## src/rtl/image_frame_scheduler.sv

```systemverilog
// rtl/image_frame_scheduler.sv - timestamped image display scheduler in front of ImageSender
//
// Purpose: queues timestamped display commands, starts each on the first frame
// boundary after the global counter reaches its timestamp, holds it for a
// programmed number of frames, and drives advance/gating/flush toward ImageSender.
//
// Ports:
//   clk_pixel, reset           clock, asynchronous active-high reset
//   auto_start                 run enable; falling edge flushes
//   counter                    global 64-bit timestamp (clk_pixel domain)
//   cmd_valid/cmd_ready        command push handshake
//   cmd_time, cmd_frames       command start timestamp and frame count (0 means 1)
//   cx, cy                     current pixel position, (0,0) marks frame start
//   image_sender_empty         ImageSender FIFO empty
//   image_advance              one-cycle pulse: start next image
//   display_en                 show ImageSender rgb when high
//   image_sender_flush         flush ImageSender FIFO
//   frame_count                frames completed for active command (saturating)
//   queue_level                number of queued commands
//   busy, underrun, late       not idle, sticky underrun, sticky late start
module image_frame_scheduler #(
    parameter int BIT_WIDTH       = 12,
    parameter int BIT_HEIGHT      = 11,
    parameter int FRAME_CNT_WIDTH = 16,
    parameter int QUEUE_DEPTH     = 4,
    parameter int FLUSH_CYCLES    = 4
) (
    input  logic                         clk_pixel,
    input  logic                         reset,
    input  logic                         auto_start,
    input  logic [63:0]                  counter,
    input  logic                         cmd_valid,
    output logic                         cmd_ready,
    input  logic [63:0]                  cmd_time,
    input  logic [FRAME_CNT_WIDTH-1:0]   cmd_frames,
    input  logic [BIT_WIDTH-1:0]         cx,
    input  logic [BIT_HEIGHT-1:0]        cy,
    input  logic                         image_sender_empty,
    output logic                         image_advance,
    output logic                         display_en,
    output logic                         image_sender_flush,
    output logic [FRAME_CNT_WIDTH-1:0]   frame_count,
    output logic [$clog2(QUEUE_DEPTH):0] queue_level,
    output logic                         busy,
    output logic                         underrun,
    output logic                         late
);

    localparam int PW = $clog2(QUEUE_DEPTH);
    localparam int LW = PW + 1;
    localparam int FW = $clog2(FLUSH_CYCLES) + 1;
    localparam logic [LW-1:0] LEVEL_FULL = LW'(QUEUE_DEPTH);
    localparam logic [FW-1:0] FLUSH_LAST = FW'(FLUSH_CYCLES - 1);
    localparam logic [FRAME_CNT_WIDTH-1:0] ONE_FRAME = FRAME_CNT_WIDTH'(1);

    localparam logic [2:0] S_IDLE       = 3'd0;
    localparam logic [2:0] S_WAIT_TIME  = 3'd1;
    localparam logic [2:0] S_WAIT_FRAME = 3'd2;
    localparam logic [2:0] S_DISPLAY    = 3'd3;
    localparam logic [2:0] S_FLUSH      = 3'd4;

    logic [63:0]                mem_time   [QUEUE_DEPTH];
    logic [FRAME_CNT_WIDTH-1:0] mem_frames [QUEUE_DEPTH];
    logic [PW-1:0]              wr_ptr, rd_ptr;
    logic [2:0]                 state;
    logic                       fs_raw, fs_raw_q, fs_p;
    logic                       auto_q, fall, wait_first;
    logic [63:0]                act_time, head_time;
    logic [FRAME_CNT_WIDTH-1:0] frames_left, head_frames, load_frames, frame_inc;
    logic [FW-1:0]              flush_cnt;
    logic                       push, q_empty, head_due, last_frame, do_load;

    assign fs_raw      = (cx == '0) && (cy == '0);
    assign fall        = auto_q && !auto_start;
    assign cmd_ready   = (queue_level != LEVEL_FULL) && (state != S_FLUSH);
    assign busy        = (state != S_IDLE);
    assign push        = cmd_valid && cmd_ready;
    assign q_empty     = (queue_level == '0);
    assign head_time   = mem_time[rd_ptr];
    assign head_frames = mem_frames[rd_ptr];
    assign head_due    = (counter >= head_time);
    assign last_frame  = (frames_left <= ONE_FRAME);
    assign load_frames = (head_frames == '0) ? ONE_FRAME : head_frames;
    assign frame_inc   = (&frame_count) ? frame_count : frame_count + ONE_FRAME;

    // Pop the head either to start from idle or when the active command's
    // last frame ends and another command is waiting. A flush wins over both.
    assign do_load = !fall && !q_empty &&
                     ((state == S_IDLE && auto_start) ||
                      (state == S_DISPLAY && fs_p && last_frame));

    always_ff @(posedge clk_pixel) begin
        if (push) begin
            mem_time[wr_ptr]   <= cmd_time;
            mem_frames[wr_ptr] <= cmd_frames;
        end
    end

    always_ff @(posedge clk_pixel or posedge reset) begin
        if (reset) begin
            state              <= S_IDLE;
            fs_raw_q           <= 1'b0;
            fs_p               <= 1'b0;
            auto_q             <= 1'b0;
            wait_first         <= 1'b0;
            act_time           <= '0;
            frames_left        <= '0;
            flush_cnt          <= '0;
            wr_ptr             <= '0;
            rd_ptr             <= '0;
            queue_level        <= '0;
            image_advance      <= 1'b0;
            display_en         <= 1'b0;
            image_sender_flush <= 1'b0;
            frame_count        <= '0;
            underrun           <= 1'b0;
            late               <= 1'b0;
        end else begin
            fs_raw_q      <= fs_raw;
            fs_p          <= fs_raw && !fs_raw_q;
            auto_q        <= auto_start;
            image_advance <= 1'b0;

            if (fall) begin
                wr_ptr      <= '0;
                rd_ptr      <= '0;
                queue_level <= '0;
            end else begin
                if (push)
                    wr_ptr <= wr_ptr + PW'(1);
                if (do_load)
                    rd_ptr <= rd_ptr + PW'(1);
                case ({push, do_load})
                    2'b10:   queue_level <= queue_level + LW'(1);
                    2'b01:   queue_level <= queue_level - LW'(1);
                    default: queue_level <= queue_level;
                endcase
            end

            if (fall) begin
                state              <= S_FLUSH;
                image_sender_flush <= 1'b1;
                flush_cnt          <= FLUSH_LAST;
                display_en         <= 1'b0;
                wait_first         <= 1'b0;
            end else begin
                case (state)
                    S_IDLE: begin
                        display_en <= 1'b0;
                        if (do_load) begin
                            state      <= S_WAIT_TIME;
                            wait_first <= 1'b1;
                        end
                    end
                    S_WAIT_TIME: begin
                        display_en <= 1'b0;
                        wait_first <= 1'b0;
                        // Lateness is judged only on arrival; later cycles are just waiting.
                        if (wait_first && counter > act_time)
                            late <= 1'b1;
                        if (counter >= act_time)
                            state <= S_WAIT_FRAME;
                    end
                    S_WAIT_FRAME: begin
                        if (fs_p) begin
                            image_advance <= 1'b1;
                            display_en    <= 1'b1;
                            state         <= S_DISPLAY;
                            if (image_sender_empty)
                                underrun <= 1'b1;
                        end
                    end
                    S_DISPLAY: begin
                        if (fs_p) begin
                            frame_count <= frame_inc;
                            if (!last_frame) begin
                                frames_left <= frames_left - ONE_FRAME;
                            end else if (do_load && head_due) begin
                                // Back-to-back: next image starts on this boundary, no black frame.
                                image_advance <= 1'b1;
                                if (image_sender_empty)
                                    underrun <= 1'b1;
                            end else if (do_load) begin
                                display_en <= 1'b0;
                                state      <= S_WAIT_TIME;
                                wait_first <= 1'b1;
                            end else begin
                                display_en <= 1'b0;
                                state      <= S_IDLE;
                            end
                        end
                    end
                    S_FLUSH: begin
                        if (flush_cnt == '0) begin
                            image_sender_flush <= 1'b0;
                            state              <= S_IDLE;
                        end else begin
                            flush_cnt <= flush_cnt - FW'(1);
                        end
                    end
                    default: state <= S_IDLE;
                endcase
            end

            // Placed last so a load overrides the frame_count increment above.
            if (do_load) begin
                act_time    <= head_time;
                frames_left <= load_frames;
                frame_count <= '0;
            end
        end
    end

endmodule

```

## config.mk

```make
export PLATFORM = ihp-sg13g2
export DESIGN_NAME = image_frame_scheduler
export DESIGN_NICKNAME = d
export VERILOG_FILES = /design/src/rtl/image_frame_scheduler.sv
export SDC_FILE = /design/constraint.sdc
export NUM_CORES = 1
export LEC_CHECK = 0
export ABC_AREA = 1
export ABC_CLOCK_PERIOD_IN_PS = 4410
export BUFFER_PORTS_ARGS = -buffer_cell sg13g2_buf_2
export CORE_ASPECT_RATIO = 1.2
export CORE_MARGIN = 22
export CORE_UTILIZATION = 51
export CTS_CLUSTER_SIZE = 7
export DETAILED_ROUTE_END_ITERATION = 8
export PLACE_DENSITY = 0.72
export SLEW_MARGIN = 10
export SYNTH_ARGS = -nofsm -noshare
export SYNTH_HDL_FRONTEND = slang
export SYNTH_SLANG_ARGS = --single-unit
```

## constraint.sdc

```tcl
create_clock -name clk_pixel -period 4.41 [get_ports clk_pixel]
set_input_delay 0.441 -clock clk_pixel [delete_from_list [all_inputs] [get_ports clk_pixel]]
set_output_delay 0.441 -clock clk_pixel [all_outputs]
set_load 0.005 [all_outputs]
```

# Word level (Yosys, flattened, before mapping)
# Memory sizes are Yosys's and may differ from the RTL's.
# Index checks and enable logic that the tools add are counted.
# W data, S select, Z words.
[word_totals] memories=2 register_bits=118 output_inout_bits=26 ram_bits=320
[memory_table] memory="mem_time" words=4 width=64 read_ports=1 rd_clocked_by_memory_dff=0 wr=1 line="62" text="logic [63:0] mem_time [QUEUE_DEPTH];"
[memory_table] memory="mem_frames" words=4 width=16 read_ports=1 rd_clocked_by_memory_dff=0 wr=1 line="63" text="logic [FRAME_CNT_WIDTH-1:0] mem_frames [QUEUE_DEPTH];"
[classes] n_lt_le_gt_ge=4 n_mux=59 n_bitwise=1 n_eq_ne=23 n_addsub=7 n_reduce_logical=45
[ops] operator="$mux W16" count=11
[ops] operator="$ge A64 B64 Y1" count=2
[ops] operator="$gt A64 B64 Y1" count=1
[ops] operator="$mux W3" count=12
[ops] operator="$ne A3 B3 Y1 const B" count=9
[ops] operator="$mux W1" count=26
[ops] operator="$add A16 B1 Y16 const B" count=1
[ops] operator="$le A16 B1 Y1 const B" count=1
[ops] operator="$logic_not A16 Y1" count=1
[ops] operator="$reduce_and A16 Y1" count=1
[ops] operator="$sub A16 B1 Y16 const B" count=1
[ops] operator="$pmux W3 S5" count=1
[ops] operator="$reduce_bool A2 Y1" count=7
[ops] operator="$logic_and A1 B1 Y1" count=12
[ops] operator="$logic_not A12 Y1" count=1
[ops] operator="$reduce_and A4 Y1" count=3
[ops] operator="$logic_not A11 Y1" count=1
[ops] operator="$ne A2 B2 Y1 const B" count=5
[ops] operator="$logic_not A3 Y1" count=3
[ops] operator="$mux W2" count=4
[ops] operator="$reduce_bool A4 Y1" count=2
[ops] operator="$reduce_and A7 Y1" count=1
[ops] operator="$eq A3 B2 Y1 const B" count=2
[ops] operator="$ne A2 B1 Y1 const B" count=3
[ops] operator="other kinds (19)" count=28

# Logic depth before layout (Yosys ltp)
# Gate-level depths: netlist of the first run.
[logic_depth] ltp_word=11 ltp_mapped=27

# Least setup slack after synthesis of the first run
# OpenSTA, ideal clock, no wires.
[synth_timing] kind="reg-to-reg" start="register rd_ptr[0]" end="register display_en" setup_time_ns=0.120 synth_period_minus_slack_ns=1.804 arrival_time_ns=1.684 n_path_buf=6 required_time_ns=4.290 path_slack_ns=2.606 stages_incl_launch_ff=22 path_cell_list="dfrbpq_1 > buf_16 > buf_16 > buf_16 > buf_16 > buf_8 > o21ai_1 > nand2_2 > inv_1 > nor2b_1 > nor3_1 > nand4_1 > nor3_1 > nand3_1 > nor2_1 > nand2_2 > nand2_2 > nand3_1 > buf_4 > nand3_1 > nand2_2 > nand2_2"
[synth_via] elab_chain_cells=5
[synth_lines] item="start: declaration" line="64" text="logic [PW-1:0] wr_ptr, rd_ptr;"
[synth_lines] item="start signal: assignment" line="132" text="rd_ptr <= rd_ptr + PW'(1);"
[synth_lines] item="$mem_v2 Z4 W64"
[synth_lines] item="$ge A64 B64 Y1" line="81" text="assign head_due = (counter >= head_time);"
[synth_lines] item="$logic_and A1 B1 Y1" line="178" text="end else if (do_load && head_due) begin"
[synth_lines] item="$ne A3 B3 Y1 (no source line)"
[synth_lines] item="$reduce_and A5 Y1 (no source line)"
[synth_lines] item="end signal: assignment" line="113" text="display_en <= 1'b0;"
[synth_lines] item="end signal: assignment" line="184" text="display_en <= 1'b0;"
[synth_lines] item="end signal: assignment" line="188" text="display_en <= 1'b0;"
[synth_lines] item="end: declaration" line="40" text="output logic display_en,"
# Every way passes these cells.
# A chain may end at the register's enable or synchronous reset.

# Worst setup path after layout of the first run
[layout_timing] start="register rd_ptr[0]" end="register state[0]"
[layout_via] elab_chain_cells=5
[layout_lines] item="$mem_v2 Z4 W64"
[layout_lines] item="$ge A64 B64 Y1" line="81"
[layout_lines] item="$logic_and A1 B1 Y1" line="178"
[layout_lines] item="$ne A3 B3 Y1 (no source line)"
[layout_lines] item="$reduce_and A7 Y1 (no source line)"
[layout_lines] item="end signal: assignment" line="185" text="state <= S_WAIT_TIME;"
[layout_lines] item="end signal: assignment" line="189" text="state <= S_IDLE;"
[layout_lines] item="end signal: assignment" line="196" text="state <= S_IDLE;"
[layout_lines] item="end: declaration" line="65" text="logic [2:0] state;"
# Every way passes these cells.

==> qor.tcl, run 1 <==
set qor(cts_setup_buffers) 0
set qor(antenna_violations_before_repair) 0
set qor(post_drt_wl_per_cell_um) 23.99
set qor(start_util_pct) 51.66
set qor(rsz0062_at_grt) {no}
set qor(syn_area_per_cell_um2) 14.68
set qor(syn_area_mm2) 0.04173
set qor(n_tap_cell) 0
set qor(drt.antenna.violating_nets) 0
set qor(synthDistinctLibCells) 35
set qor(fp.dieH_um) 357.4
set qor(r2r-start) {rd_ptr[0]}
set qor(core_area_mm2) 0.08079
set qor(syn_inst) 2842
set qor(gpl.final_weighted_congestion) 0.5597
set qor(crit_path_top_delay_cell) {dfrbpq_1}
set qor(floorplan_row_count) 82
set qor(max_cap_violations) 0
set qor(multiInputGateArea_mm2) 0.01599
set qor(worstHoldPathType) {in2reg}
set qor(totalPowerFinal_mw) 16.61
set qor(globalRouteOverflowTotal) 0
set qor(p_leak_nw) 2258
set qor(cts_tree) {built}
set qor(critical_path.endpoint_type) {register}
set qor(p_per_area_mw_per_mm2) 339.0
set qor(failing_checks) {fanout limit}
set qor(timing_worst_setup_path_type) {reg2reg}
set qor(setup_violations) 0
set qor(first_pass_iters) 5
set qor(die-width_um) 305.1
set qor(root_buffer) {buf_16}
set qor(period_share_pct) 72.45
set qor(finish.net_count) 3675
set qor(max_fanout_violation_count) 1
set qor(report.final.hold_viol_count) 0
set qor(cts_made_buffers) 80
set qor(finClkSkew_ps) 5.460
set qor(power.net_switching_mw) 4.662
set qor(vdd.ir_drop.worst_mv) 10.39
set qor(ios) 198
set qor(crit_path_max_incr_delay_ps) 310
set qor(drive_above_1_share_pct) 9.135
set qor(grt.total_usage_pct) 9.915
set qor(worst_relative_slew_slack_pct) 77.55
set qor(fin_crit_ps) 3195
set qor(cts.path.max_buffers) 3
set qor(number_of_buffer_cells_added_on_primary_ports) 197
set qor(max_clock_freq_ghz) 0.3130
set qor(area_growth_pct) 17.41
set qor(fin_util_pct) 60.65
set qor(sequentialPowerShare_pct) 50.4
set qor(outcome) {finished with violations}
set qor(drc_errors) 0
set qor(final_cells) 3503
set qor(layout.cells.most_common) {nand2_1}
set qor(cts.repair.resized) 0
set qor(worst_path_most_repeated_cell) {buf_1}
set qor(critical_path.cell_chain) {buf_1, buf_1, buf_1, buf_1, buf_1, buf_1, a21oi_1, o21ai_1, nand2_1, inv_1, o21ai_1, nor2b_2, nand3_1, nor3_1, nand3_1, nor2_1, nand2_2, nand2_2, nand3_1, nand3_1, nand2_2, nand2_2}
set qor(seq_area_frac_synth_pct) 51.42
set qor(viasPerCell) 5.804
set qor(clkTransAtPathRegs_ps) 20
set qor(cts_htree_levels) 4
set qor(clk-insertion-delay-late_ps) 310
set qor(switching_share_pct) 28.07
set qor(dp.cells) 3421
set qor(tightest_slew_ps) 562.9
set qor(route.vias.total) 20333
set qor(fin_setup_tns_ps) 0
set qor(cellInternalPower_mw) 11.95
set qor(grt_pass1_wl_mm) 130.8
set qor(hold_path.startpoint) {auto_start}
set qor(ctsHoldBuffers) 0
set qor(cp-start-kind) {register}
set qor(dpl.hpwl_mm) 66.38
set qor(biggest_fanout_along_the_worst_timing_path) 8
set qor(timing.critical_path.arrival_ps) 3390
set qor(fillCellCount) 4304
set qor(power.share.combinational_pct) 25.8
set qor(grt_start_max_net_pins) 17
set qor(drt_wl_total_mm) 84.04
set qor(clock_power_share_pct) 23.8
set qor(cp_data_required_time_ps) 4610
set qor(most-common-layout-cells) {nand2_1 (619), o21ai_1 (515), dfrbpq_1 (438)}
set qor(drt_iter0_markers) 1086
set qor(synth_warnings) 1
set qor(crit_path_start) {rd_ptr[0]}
set qor(register_area_mm2) 0.02146
set qor(cts_num_sinks) 438
set qor(postSynthRegisterBits) 438
set qor(grt_pass1_vias) 20237
set qor(floorplan.die_area_mm2) 0.1090
set qor(finalMaxSlewViolations) 0
set qor(n_antenna_cell) 0
[routing by layer]
metal / global-route usage, % / vias up / wire [µm] / part of all wire, %
Metal2: 23.60 / 9251 / 42340 / 50
Metal3: 16.58 / 459 / 39250 / 47
Metal4: 0.2009 / 4 / 2416 / 2.9
Metal5: 0 / - / 37 / 0.044
Metal1: - / 10619 / - / -
[critical path, delay by kind of cell (launching register included)]
| family | cells | cell delay [ps] |
|---|---|---|
| buffers and inverters | 7 | 1210 |
| AOI/OAI and AO/OA | 3 | 280 |
| and+or+nand+nor | 12 | 1300 |
| DFF | 1 | 310 |
[final timing paths]
kind,to,slack (ps),cells after the start
worst min register to register,fs_p,250,1
worst max register to register,state[0],1210,22
max in group asynchronous,act_time[39],3080,5
worst min-delay path,auto_q,230,1
min in group asynchronous,flush_cnt[2],430,2
worst max-delay path,state[0],1210,22
[state kept, by name (all words and copies together) (netlist names)]
name	count
act_time	64
auto_q	1
display_en	1
flush_cnt	3
frame_count	16
frames_left	16
fs_p	1
fs_raw_q	1
image_advance	1
image_sender_flush	1
late	1
mem_frames	64
mem_time	256
queue_level	3
rd_ptr	2
state	3
underrun	1
wait_first	1
wr_ptr	2
[kinds of logic after synthesis]
family                 count (synthesis)  share of synthesized area [%]
other                                  1                        0.01739
AO/OA/AOI/OAI                        809                          18.05
multiplexers                           2                        0.08696
AND/OR/NAND/NOR                     1034                          19.61
flip-flops                           438                          51.42
buffers and inverters                542                          10.26
XOR/XNOR                              16                         0.5565
[power by group through the flow]
stage	registers [mW]	logic (mW)	clock network, mW
2_1_floorplan	8.19	3.55	0
3_3_place_gp	8.36	4.05	0
3_5_place_dp	8.40	4.22	0
4_1_cts	8.37	4.26	3.98
5_1_grt	8.49	4.88	4.12
6_report	8.37	4.28	3.95
[layout make-up]
| class | count | share of cell area [%] |
|---|---|---|
| Sequential cell | 438 | 43.79 |
| Tie cell | 320 | 4.740 |
| Clock buffer | 82 | 7.547 |
| Multi-Input combinational cell | 1861 | 32.63 |
| Timing Repair Buffer | 424 | 7.039 |
| Inverter | 378 | 4.251 |
[metrics by stage]
stage	hold slack, ps	cell area [µm²]	worst slack [ps]
final	231.2	49000	1215
after global routing	180.7	49000	867.7
after CTS	179.7	49000	1226
after global placement	241.0	45300	1343
after detailed placement	244.4	45300	1264
after floorplan	222.4	44050	1739
[cells in the mapped netlist]
cell type  number  area share, %
a21o_1          6           0.18
a21oi_1       216            4.7
a21oi_2         5           0.17
a221oi_1        7           0.24
a22oi_1        60            1.6
and2_1          7           0.15
and3_1          4           0.12
and4_1          2          0.070
buf_1          89            1.5
buf_16         14            1.5
buf_2          31           0.67
buf_4           8           0.28
buf_8          22            1.2
dfrbpq_1      438             51
inv_1         376            4.9
inv_8           2          0.087
mux2_1          2          0.087
nand2_1       619             11
nand2_2        17           0.44
nand2b_1       26           0.57
nand3_1        71            1.5
nand3b_1        5           0.15
nand4_1        18           0.47
nor2_1        154            2.7
nor2_2          4           0.10
nor2b_1        25           0.54
nor2b_2         1          0.030
nor3_1         56            1.2
nor3_2          6           0.23
nor4_1         18           0.47
nor4_2          1          0.052
o21ai_1       515             11
tiehi           1          0.017
xnor2_1        10           0.35
xor2_1          6           0.21
Note: power is estimated with default switching activity, not from simulation.
==> run 2, diff against run 1 <==
--- a/config.mk
+++ b/config.mk
@@ -6,7 +6,7 @@
 export NUM_CORES = 1
 export LEC_CHECK = 0
 export ABC_AREA = 1
-export ABC_CLOCK_PERIOD_IN_PS = 4410
+export ABC_CLOCK_PERIOD_IN_PS = 3100
 export BUFFER_PORTS_ARGS = -buffer_cell sg13g2_buf_2
 export CORE_ASPECT_RATIO = 1.2
 export CORE_MARGIN = 22
==> constraint.sdc (replaced) <==
create_clock -name clk_pixel -period 3.1 [get_ports clk_pixel]
set_input_delay 0.31 -clock clk_pixel [delete_from_list [all_inputs] [get_ports clk_pixel]]
set_output_delay 0.31 -clock clk_pixel [all_outputs]
set_load 0.005 [all_outputs]
==> qor.tcl, run 2 (synthesized netlist as in run 1, its figures left out) <==
set qor(critical_path.endpoint_type) {register}
set qor(floorplan.die_area_mm2) 0.1090 ;# unchanged
set qor(max_clock_freq_ghz) 0.3821 ;# +22%
set qor(worstHoldPathType) {in2reg}
set qor(report.final.hold_viol_count) 0 ;# unchanged
set qor(biggest_fanout_along_the_worst_timing_path) 8 ;# unchanged
set qor(area_growth_pct) 17.69
set qor(grt_start_max_net_pins) 17 ;# unchanged
set qor(fin_crit_ps) 2617 ;# -578.4 ps
set qor(period_share_pct) 84.41 ;# +12 points
set qor(cts_num_sinks) 438 ;# unchanged
set qor(cp-start-kind) {register}
set qor(cp_data_required_time_ps) 3300 ;# -1310 ps
set qor(n_tap_cell) 0 ;# unchanged
set qor(viasPerCell) 5.841 ;# +0.62%
set qor(fp.dieH_um) 357.4 ;# unchanged
set qor(vdd.ir_drop.worst_mv) 16.89 ;# +63%
set qor(critical_path.cell_chain) {buf_1, buf_1, buf_1, a21oi_1, o21ai_1, nand2_1, a22oi_1, nand4_1, nor4_1, nand3_1, nor2_1, nand2_2, nand2_2, nand3_1, nand3_1, nand2_2, nand2_2}
set qor(cts_setup_buffers) 0 ;# unchanged
set qor(metal3WireLength_mm) 40.35 ;# +2.8%
set qor(fillCellCount) 4297 ;# -0.16%
set qor(ctsHoldBuffers) 0 ;# unchanged
set qor(outcome) {finished with violations}
set qor(worst_relative_slew_slack_pct) 68.48 ;# -9.1 points
set qor(route.vias.total) 20536 ;# +1.0%
set qor(drt.antenna.violating_nets) 0 ;# unchanged
set qor(drive_above_1_share_pct) 9.243 ;# +0.11 points
set qor(totalPowerFinal_mw) 23.69 ;# +43%
set qor(root_buffer) {buf_16}
set qor(cts_htree_levels) 4 ;# unchanged
set qor(worst_path_most_repeated_cell) {nand2_2}
set qor(timing_worst_setup_path_type) {reg2reg}
set qor(metal2_length_mm) 43.18 ;# +2.0%
set qor(floorplan_row_count) 82 ;# unchanged
set qor(crit_path_top_delay_cell) {dfrbpq_1}
set qor(cts_tree) {built}
set qor(cts.path.max_buffers) 3 ;# unchanged
set qor(largest_register_ffs) 256 ;# unchanged
set qor(max_fanout_violation_count) 1 ;# unchanged
set qor(core_area_mm2) 0.08079 ;# unchanged
set qor(register_area_mm2) 0.02146 ;# unchanged
set qor(start_util_pct) 51.66 ;# unchanged
set qor(clk-insertion-delay-late_ps) 320 ;# about the same
set qor(failing_checks) {fanout limit}
set qor(ios) 198 ;# unchanged
set qor(gpl.final_weighted_congestion) 0.5599 ;# about the same
set qor(finalInstanceArea_mm2) 0.04912 ;# +0.24%
set qor(p_leak_nw) 2251 ;# -0.31%
set qor(most-common-layout-cells) {nand2_1 (619), o21ai_1 (515), dfrbpq_1 (438)}
set qor(tightest_slew_ps) 790.3 ;# +227.4 ps
set qor(drt_wl_total_mm) 86.22 ;# +2.6%
set qor(finalMaxSlewViolations) 0 ;# unchanged
set qor(setup_violations) 0 ;# unchanged
set qor(max_cap_violations) 0 ;# unchanged
set qor(clkTransAtPathRegs_ps) 20 ;# about the same
set qor(multiInputGateArea_mm2) 0.01599 ;# unchanged
set qor(crit_family) {simple AND/OR/NAND/NOR gates}
set qor(max_flop_register) {mem_time}
set qor(grt.total_usage_pct) 10.22 ;# +0.30 points
set qor(fin_setup_tns_ps) 0 ;# unchanged
set qor(layout.cells.most_common) {nand2_1}
set qor(globalRouteOverflowTotal) 0 ;# unchanged
set qor(number_of_buffer_cells_added_on_primary_ports) 197 ;# unchanged
set qor(metal4_wirelength_mm) 2.681 ;# +11%
set qor(dpl-instance-area_mm2) 0.04542 ;# +0.26%
set qor(rsz0062_at_grt) {no}
set qor(dpl.hpwl_mm) 68.60 ;# +3.3%
set qor(critical_path_buf_inv_count) 3 ;# -4
set qor(post_drt_wl_per_cell_um) 24.52 ;# +2.2%
set qor(grt_pass1_wl_mm) 134.1 ;# +2.5%
set qor(grt_pass1_vias) 20451 ;# +1.1%
set qor(drt_iter0_markers) 1095 ;# +0.83%
set qor(finClkSkew_ps) 8.106 ;# +2.646 ps
set qor(cts_made_buffers) 80 ;# unchanged
set qor(finish.net_count) 3688 ;# +0.35%
set qor(crit_path_max_incr_delay_ps) 340 ;# +30 ps
set qor(antenna_violations_before_repair) 0 ;# unchanged
set qor(n_antenna_cell) 0 ;# unchanged
set qor(drc_errors) 0 ;# unchanged
set qor(biggestRegsByFlops) {mem_time x256, act_time x64, mem_frames x64}
set qor(timing.critical_path.arrival_ps) 2810 ;# -580 ps
set qor(die-width_um) 305.1 ;# unchanged
set qor(p_per_area_mw_per_mm2) 482.4 ;# +42%
set qor(cts.repair.resized) 0 ;# unchanged
set qor(first_pass_iters) 5 ;# unchanged
==> run 2: per-stage QoR <==
stage	std cells	hold WS, ps	setup slack [ps]	util (%)
4_1_cts	3516	52.17	424.2	60.80
5_1_grt	3516	48.71	169.6	60.80
2_1_floorplan	3161	222.4	560.0	-
6_report	3516	104.7	483.2	60.80
3_5_place_dp	3434	243.5	443.4	56.22
3_3_place_gp	3434	234.9	525.5	56.22
==> run 2: per-layer routing <==
layer / GRT usage, % / part of all wire (%)
Metal3: 17.07 / 47
Metal4: 0.03546 / 3.1
Metal2: 24.50 / 50
Metal5: 0 / 0.0070
==> run 2: layout make-up <==
| class | instances | area share, % |
|---|---|---|
| flip-flops and latches | 438 | 43.69 |
| clock buffers | 82 | 7.528 |
| repair buffers | 437 | 7.266 |
| multi-input cells | 1861 | 32.55 |
| inverters | 378 | 4.241 |
| tie cells | 320 | 4.728 |
==> run 2: worst paths after layout <==
kind,start,slack (ps),cells past startpoint,to
max in group asynchronous,reset,1970,5,act_time[39]
max,rd_ptr[0],480,17,state[0]
min reg2reg,fs_raw_q,250,1,fs_p
min in group asynchronous,reset,290,2,image_sender_flush
max reg2reg,rd_ptr[0],480,17,state[0]
min,auto_start,100,1,auto_q
==> run 2: report_power, final <==
group,switching [mW],internal (mW)
logic,3.99,2.17
registers,0.888,11.0
clock network,1.80,3.81
==> run 3, diff against run 2 <==
--- a/config.mk
+++ b/config.mk
@@ -5,15 +5,15 @@
 export SDC_FILE = /design/constraint.sdc
 export NUM_CORES = 1
 export LEC_CHECK = 0
-export ABC_AREA = 1
-export ABC_CLOCK_PERIOD_IN_PS = 3100
+export ABC_AREA = 0
+export ABC_CLOCK_PERIOD_IN_PS = 2200
 export BUFFER_PORTS_ARGS = -buffer_cell sg13g2_buf_2
 export CORE_ASPECT_RATIO = 1.2
 export CORE_MARGIN = 22
 export CORE_UTILIZATION = 51
 export CTS_CLUSTER_SIZE = 7
 export DETAILED_ROUTE_END_ITERATION = 8
-export PLACE_DENSITY = 0.72
+export PLACE_DENSITY = 0.75
 export SLEW_MARGIN = 10
 export SYNTH_ARGS = -nofsm -noshare
 export SYNTH_HDL_FRONTEND = slang
==> constraint.sdc (replaced) <==
create_clock -name clk_pixel -period 2.2 [get_ports clk_pixel]
set_input_delay 0.22 -clock clk_pixel [delete_from_list [all_inputs] [get_ports clk_pixel]]
set_output_delay 0.22 -clock clk_pixel [all_outputs]
set_load 0.005 [all_outputs]
==> qor.tcl, run 3 <==
set qor(outcome) {finished with violations}
set qor(failing_checks) {fanout limit}
set qor(reg2reg_setup_slack_ps) 5 ;# -480 ps
set qor(netlist.area_leader.share_pct) 52.38 ;# +0.96 points
set qor(cts_htree_levels) 4 ;# unchanged
set qor(dpl.hpwl_mm) 62.80 ;# -8.5%
set qor(layout.cells.most_common) {dfrbpq_1}
set qor(cts_num_sinks) 438 ;# unchanged
set qor(most-common-layout-cells) {dfrbpq_1 (437), mux2_1 (366), tiehi (320)}
set qor(finalMaxSlewViolations) 0 ;# unchanged
set qor(largest_register_ffs) 256 ;# unchanged
set qor(metal3WireLength_mm) 35.83 ;# -11%
set qor(die-width_um) 302.7 ;# -0.79%
set qor(metal4_wirelength_mm) 2.166 ;# -19%
set qor(dpl_worst_slack_ps) -120.6 ;# -564.0 ps
set qor(rsz0062_at_grt) {yes}
set qor(syn_area_mm2) 0.04097 ;# -1.8%
set qor(fillCellCount) 3808 ;# -11%
set qor(metal3_resource_use_gr_pct) 15.51 ;# -1.6 points
set qor(seq_area_frac_synth_pct) 52.38 ;# +0.96 points
set qor(antenna_violations_before_repair) 0 ;# unchanged
set qor(number_of_buffer_cells_added_on_primary_ports) 197 ;# unchanged
set qor(yosys-top-cells-area) {dfrbpq_1 (52%), mux2_1 (16%), mux4_1 (7.3%)}
set qor(clkTransAtPathRegs_ps) 20 ;# about the same
set qor(vdd.ir_drop.worst_mv) 11.61 ;# -31%
set qor(core_area_mm2) 0.07907 ;# -2.1%
set qor(switching_share_pct) 23.34 ;# -4.8 points
set qor(whs_ps) 99.55 ;# -5.200 ps
set qor(tightest_slew_ps) 291.8 ;# -498.6 ps
set qor(cts_tree) {built}
set qor(post_drt_wl_per_cell_um) 31.51 ;# +28%
set qor(max_flop_register) {mem_time}
set qor(max_clock_freq_ghz) 0.4556 ;# +19%
set qor(grt_pass1_vias) 16639 ;# -19%
set qor(cellInternalPower_mw) 26.93 ;# +58%
set qor(area_growth_pct) 19.72
set qor(synth.most_common_cell) {dfrbpq_1}
set qor(p_leak_nw) 2245 ;# -0.29%
set qor(power.net_switching_mw) 8.201 ;# +23%
set qor(gpl.final_weighted_congestion) 0.5320 ;# -5.0%
set qor(cp_data_required_time_ps) 2390 ;# -910 ps
set qor(final_cells) 2538 ;# -28%
set qor(fin_setup_tns_ps) 0 ;# unchanged
set qor(drive_above_1_share_pct) 14.38 ;# +5.1 points
set qor(globalRouteOverflowTotal) 0 ;# unchanged
set qor(first_pass_iters) 5 ;# unchanged
set qor(report.final.hold_viol_count) 0 ;# unchanged
set qor(n_tap_cell) 0 ;# unchanged
set qor(synth_warnings) 1 ;# unchanged
set qor(drc_errors) 0 ;# unchanged
set qor(cts.path.max_buffers) 3 ;# unchanged
set qor(n_antenna_cell) 0 ;# unchanged
set qor(synthDistinctLibCells) 40 ;# +14%
set qor(max_cap_violations) 0 ;# unchanged
set qor(timing.critical_path.arrival_ps) 2380 ;# -430 ps
set qor(p_per_area_mw_per_mm2) 716.2 ;# +48%
set qor(finish.net_count) 2710 ;# -27%
set qor(period_share_pct) 99.77 ;# +15 points
set qor(synth_ff_type) {dfrbpq_1}
set qor(cp-start-kind) {register}
set qor(finalWorstSetupSlack_ps) 4.990 ;# -478.2 ps
set qor(setup_violations) 0 ;# unchanged
set qor(drt_wl_total_mm) 79.97 ;# -7.3%
set qor(syn_area_per_cell_um2) 21.56 ;# +47%
set qor(route.vias.total) 15813 ;# -23%
set qor(fin_crit_ps) 2195 ;# -421.8 ps
set qor(cts_made_buffers) 80 ;# unchanged
set qor(critical_path.endpoint_type) {register}
set qor(worst_relative_slew_slack_pct) 88.36 ;# +20 points
set qor(fp.dieH_um) 354.5 ;# -0.81%
set qor(dp.cells) 2427 ;# -29%
set qor(floorplan.die_area_mm2) 0.1073 ;# -1.6%
set qor(drt.antenna.violating_nets) 0 ;# unchanged
set qor(biggestRegsByFlops) {mem_time x256, act_time x64, mem_frames x64}
set qor(ios) 198 ;# unchanged
set qor(power.share.combinational_pct) 28.2 ;# +2.2 points
set qor(grt_pass1_wl_mm) 120.9 ;# -9.8%
set qor(syn_inst) 1900 ;# -33%
set qor(clock_power_share_pct) 22.4 ;# -1.3 points
set qor(metal2_length_mm) 41.97 ;# -2.8%
set qor(grt.metal2_usage_pct) 23.59 ;# -0.91 points
set qor(postSynthRegisterBits) 438 ;# unchanged
set qor(start_util_pct) 51.82 ;# +0.16 points
set qor(clk-insertion-delay-late_ps) 320 ;# about the same
set qor(drt_iter0_markers) 759 ;# -31%
set qor(synthTopCellsByCount) {dfrbpq_1 (438), mux2_1 (366), o21ai_1 (104)}
set qor(metal4_usage_pct) 0.01985 ;# -0.016 points
set qor(finClkSkew_ps) 7.687 ;# -0.4190 ps
set qor(root_buffer) {buf_16}
set qor(gr-max-usage-layer) {Metal2}
set qor(grt.total_usage_pct) 9.574 ;# -0.64 points
set qor(floorplan_row_count) 81 ;# -1.2%
set qor(grt_start_max_net_pins) 17 ;# unchanged
set qor(worstHoldPathType) {in2reg}
set qor(sequentialPowerShare_pct) 49.3 ;# -1.0 points
set qor(max_fanout_violation_count) 1 ;# unchanged
set qor(dominant_cell_type_by_area_after_synthesis) {dfrbpq_1}
set qor(viasPerCell) 6.230 ;# +6.7%
set qor(fin_util_pct) 62.03 ;# +1.2 points
set qor(biggest_fanout_along_the_worst_timing_path) 6 ;# -2
set qor(timing_worst_setup_path_type) {reg2reg}
==> run 3: final cells by class <==
class | count | area [µm²] | area share, %
flip-flops and latches | 438 | 21460 | 43.75
multi-input cells | 1225 | 17370 | 35.42
repair buffers | 384 | 3709 | 7.561
clock buffers | 82 | 3698 | 7.539
tie cells | 320 | 2322 | 4.735
inverters | 89 | 488.1 | 0.9951
==> run 3: repair_timing <==
item | in CTS | in global routing
setup buffers | 4 | 25
cloned | 0 | 0
setup endpoints to repair | 6 | 46
hold buffers | 1 | 0
pin swaps | 5 | 19
endpoints found under the hold margin | 1 | 0
gates resized for setup | 5 | 15
==> run 3: final timing paths <==
kind,start,cells after the start,end
min in group asynchronous,reset,3,act_time[36]
worst max register to register,rd_ptr[0],14,image_advance
worst min register to register,fs_raw_q,1,fs_p
max in group asynchronous,reset,5,act_time[31]
worst max-delay path,rd_ptr[0],14,image_advance
worst min-delay path,cx[8],4,fs_raw_q
==> run 3: worst max-delay path, stage by stage, from the launching register on <==
cell and delay (ps):
dfrbpq_2 220, buf_16 100, buf_2 80, mux4_1 270
xor2_1 130, nor4_1 180, and4_1 200, nand4_1 190
a21oi_1 150, a221oi_1 110, buf_2 110, o21ai_1 90
buf_2 110, a21oi_2 60, nor2_2 60
==> run 3: layer usage <==
layer	part of all wire, %	vias up
Metal1	-	8152
Metal2	52	7306
Metal3	45	355
Metal4	2.7	0
Metal5	0	-
==> run 3: logic make-up (layout without fill, tap and decap cells) <==
logic type,Yosys count,in the layout,share of synthesized area [%]
multiplexers,445,445,23.51
buffers and inverters,236,555,5.279
AND/OR/NAND/NOR,504,504,11.10
other,1,320,0.01772
flip-flops,438,438,52.38
XOR/XNOR,77,77,2.728
AO/OA/AOI/OAI,199,199,4.989
==> run 3: power groups by stage <==
stage	clock, mW	sequential, mW	combinational (mW)
finish	7.88	17.3	9.92
CTS	7.94	17.3	9.72
detailed placement	0	17.4	9.55
global placement	0	17.3	9.30
floorplan	0	16.8	7.91
global route	8.25	17.6	10.7
==> run 3: metrics by stage <==
stage	power [mW]	instance area, µm²
4_1_cts	35.01	48730
2_1_floorplan	24.69	43290
3_5_place_dp	26.96	44910
5_1_grt	36.59	49050
3_3_place_gp	26.60	44910
6_report	35.13	49050
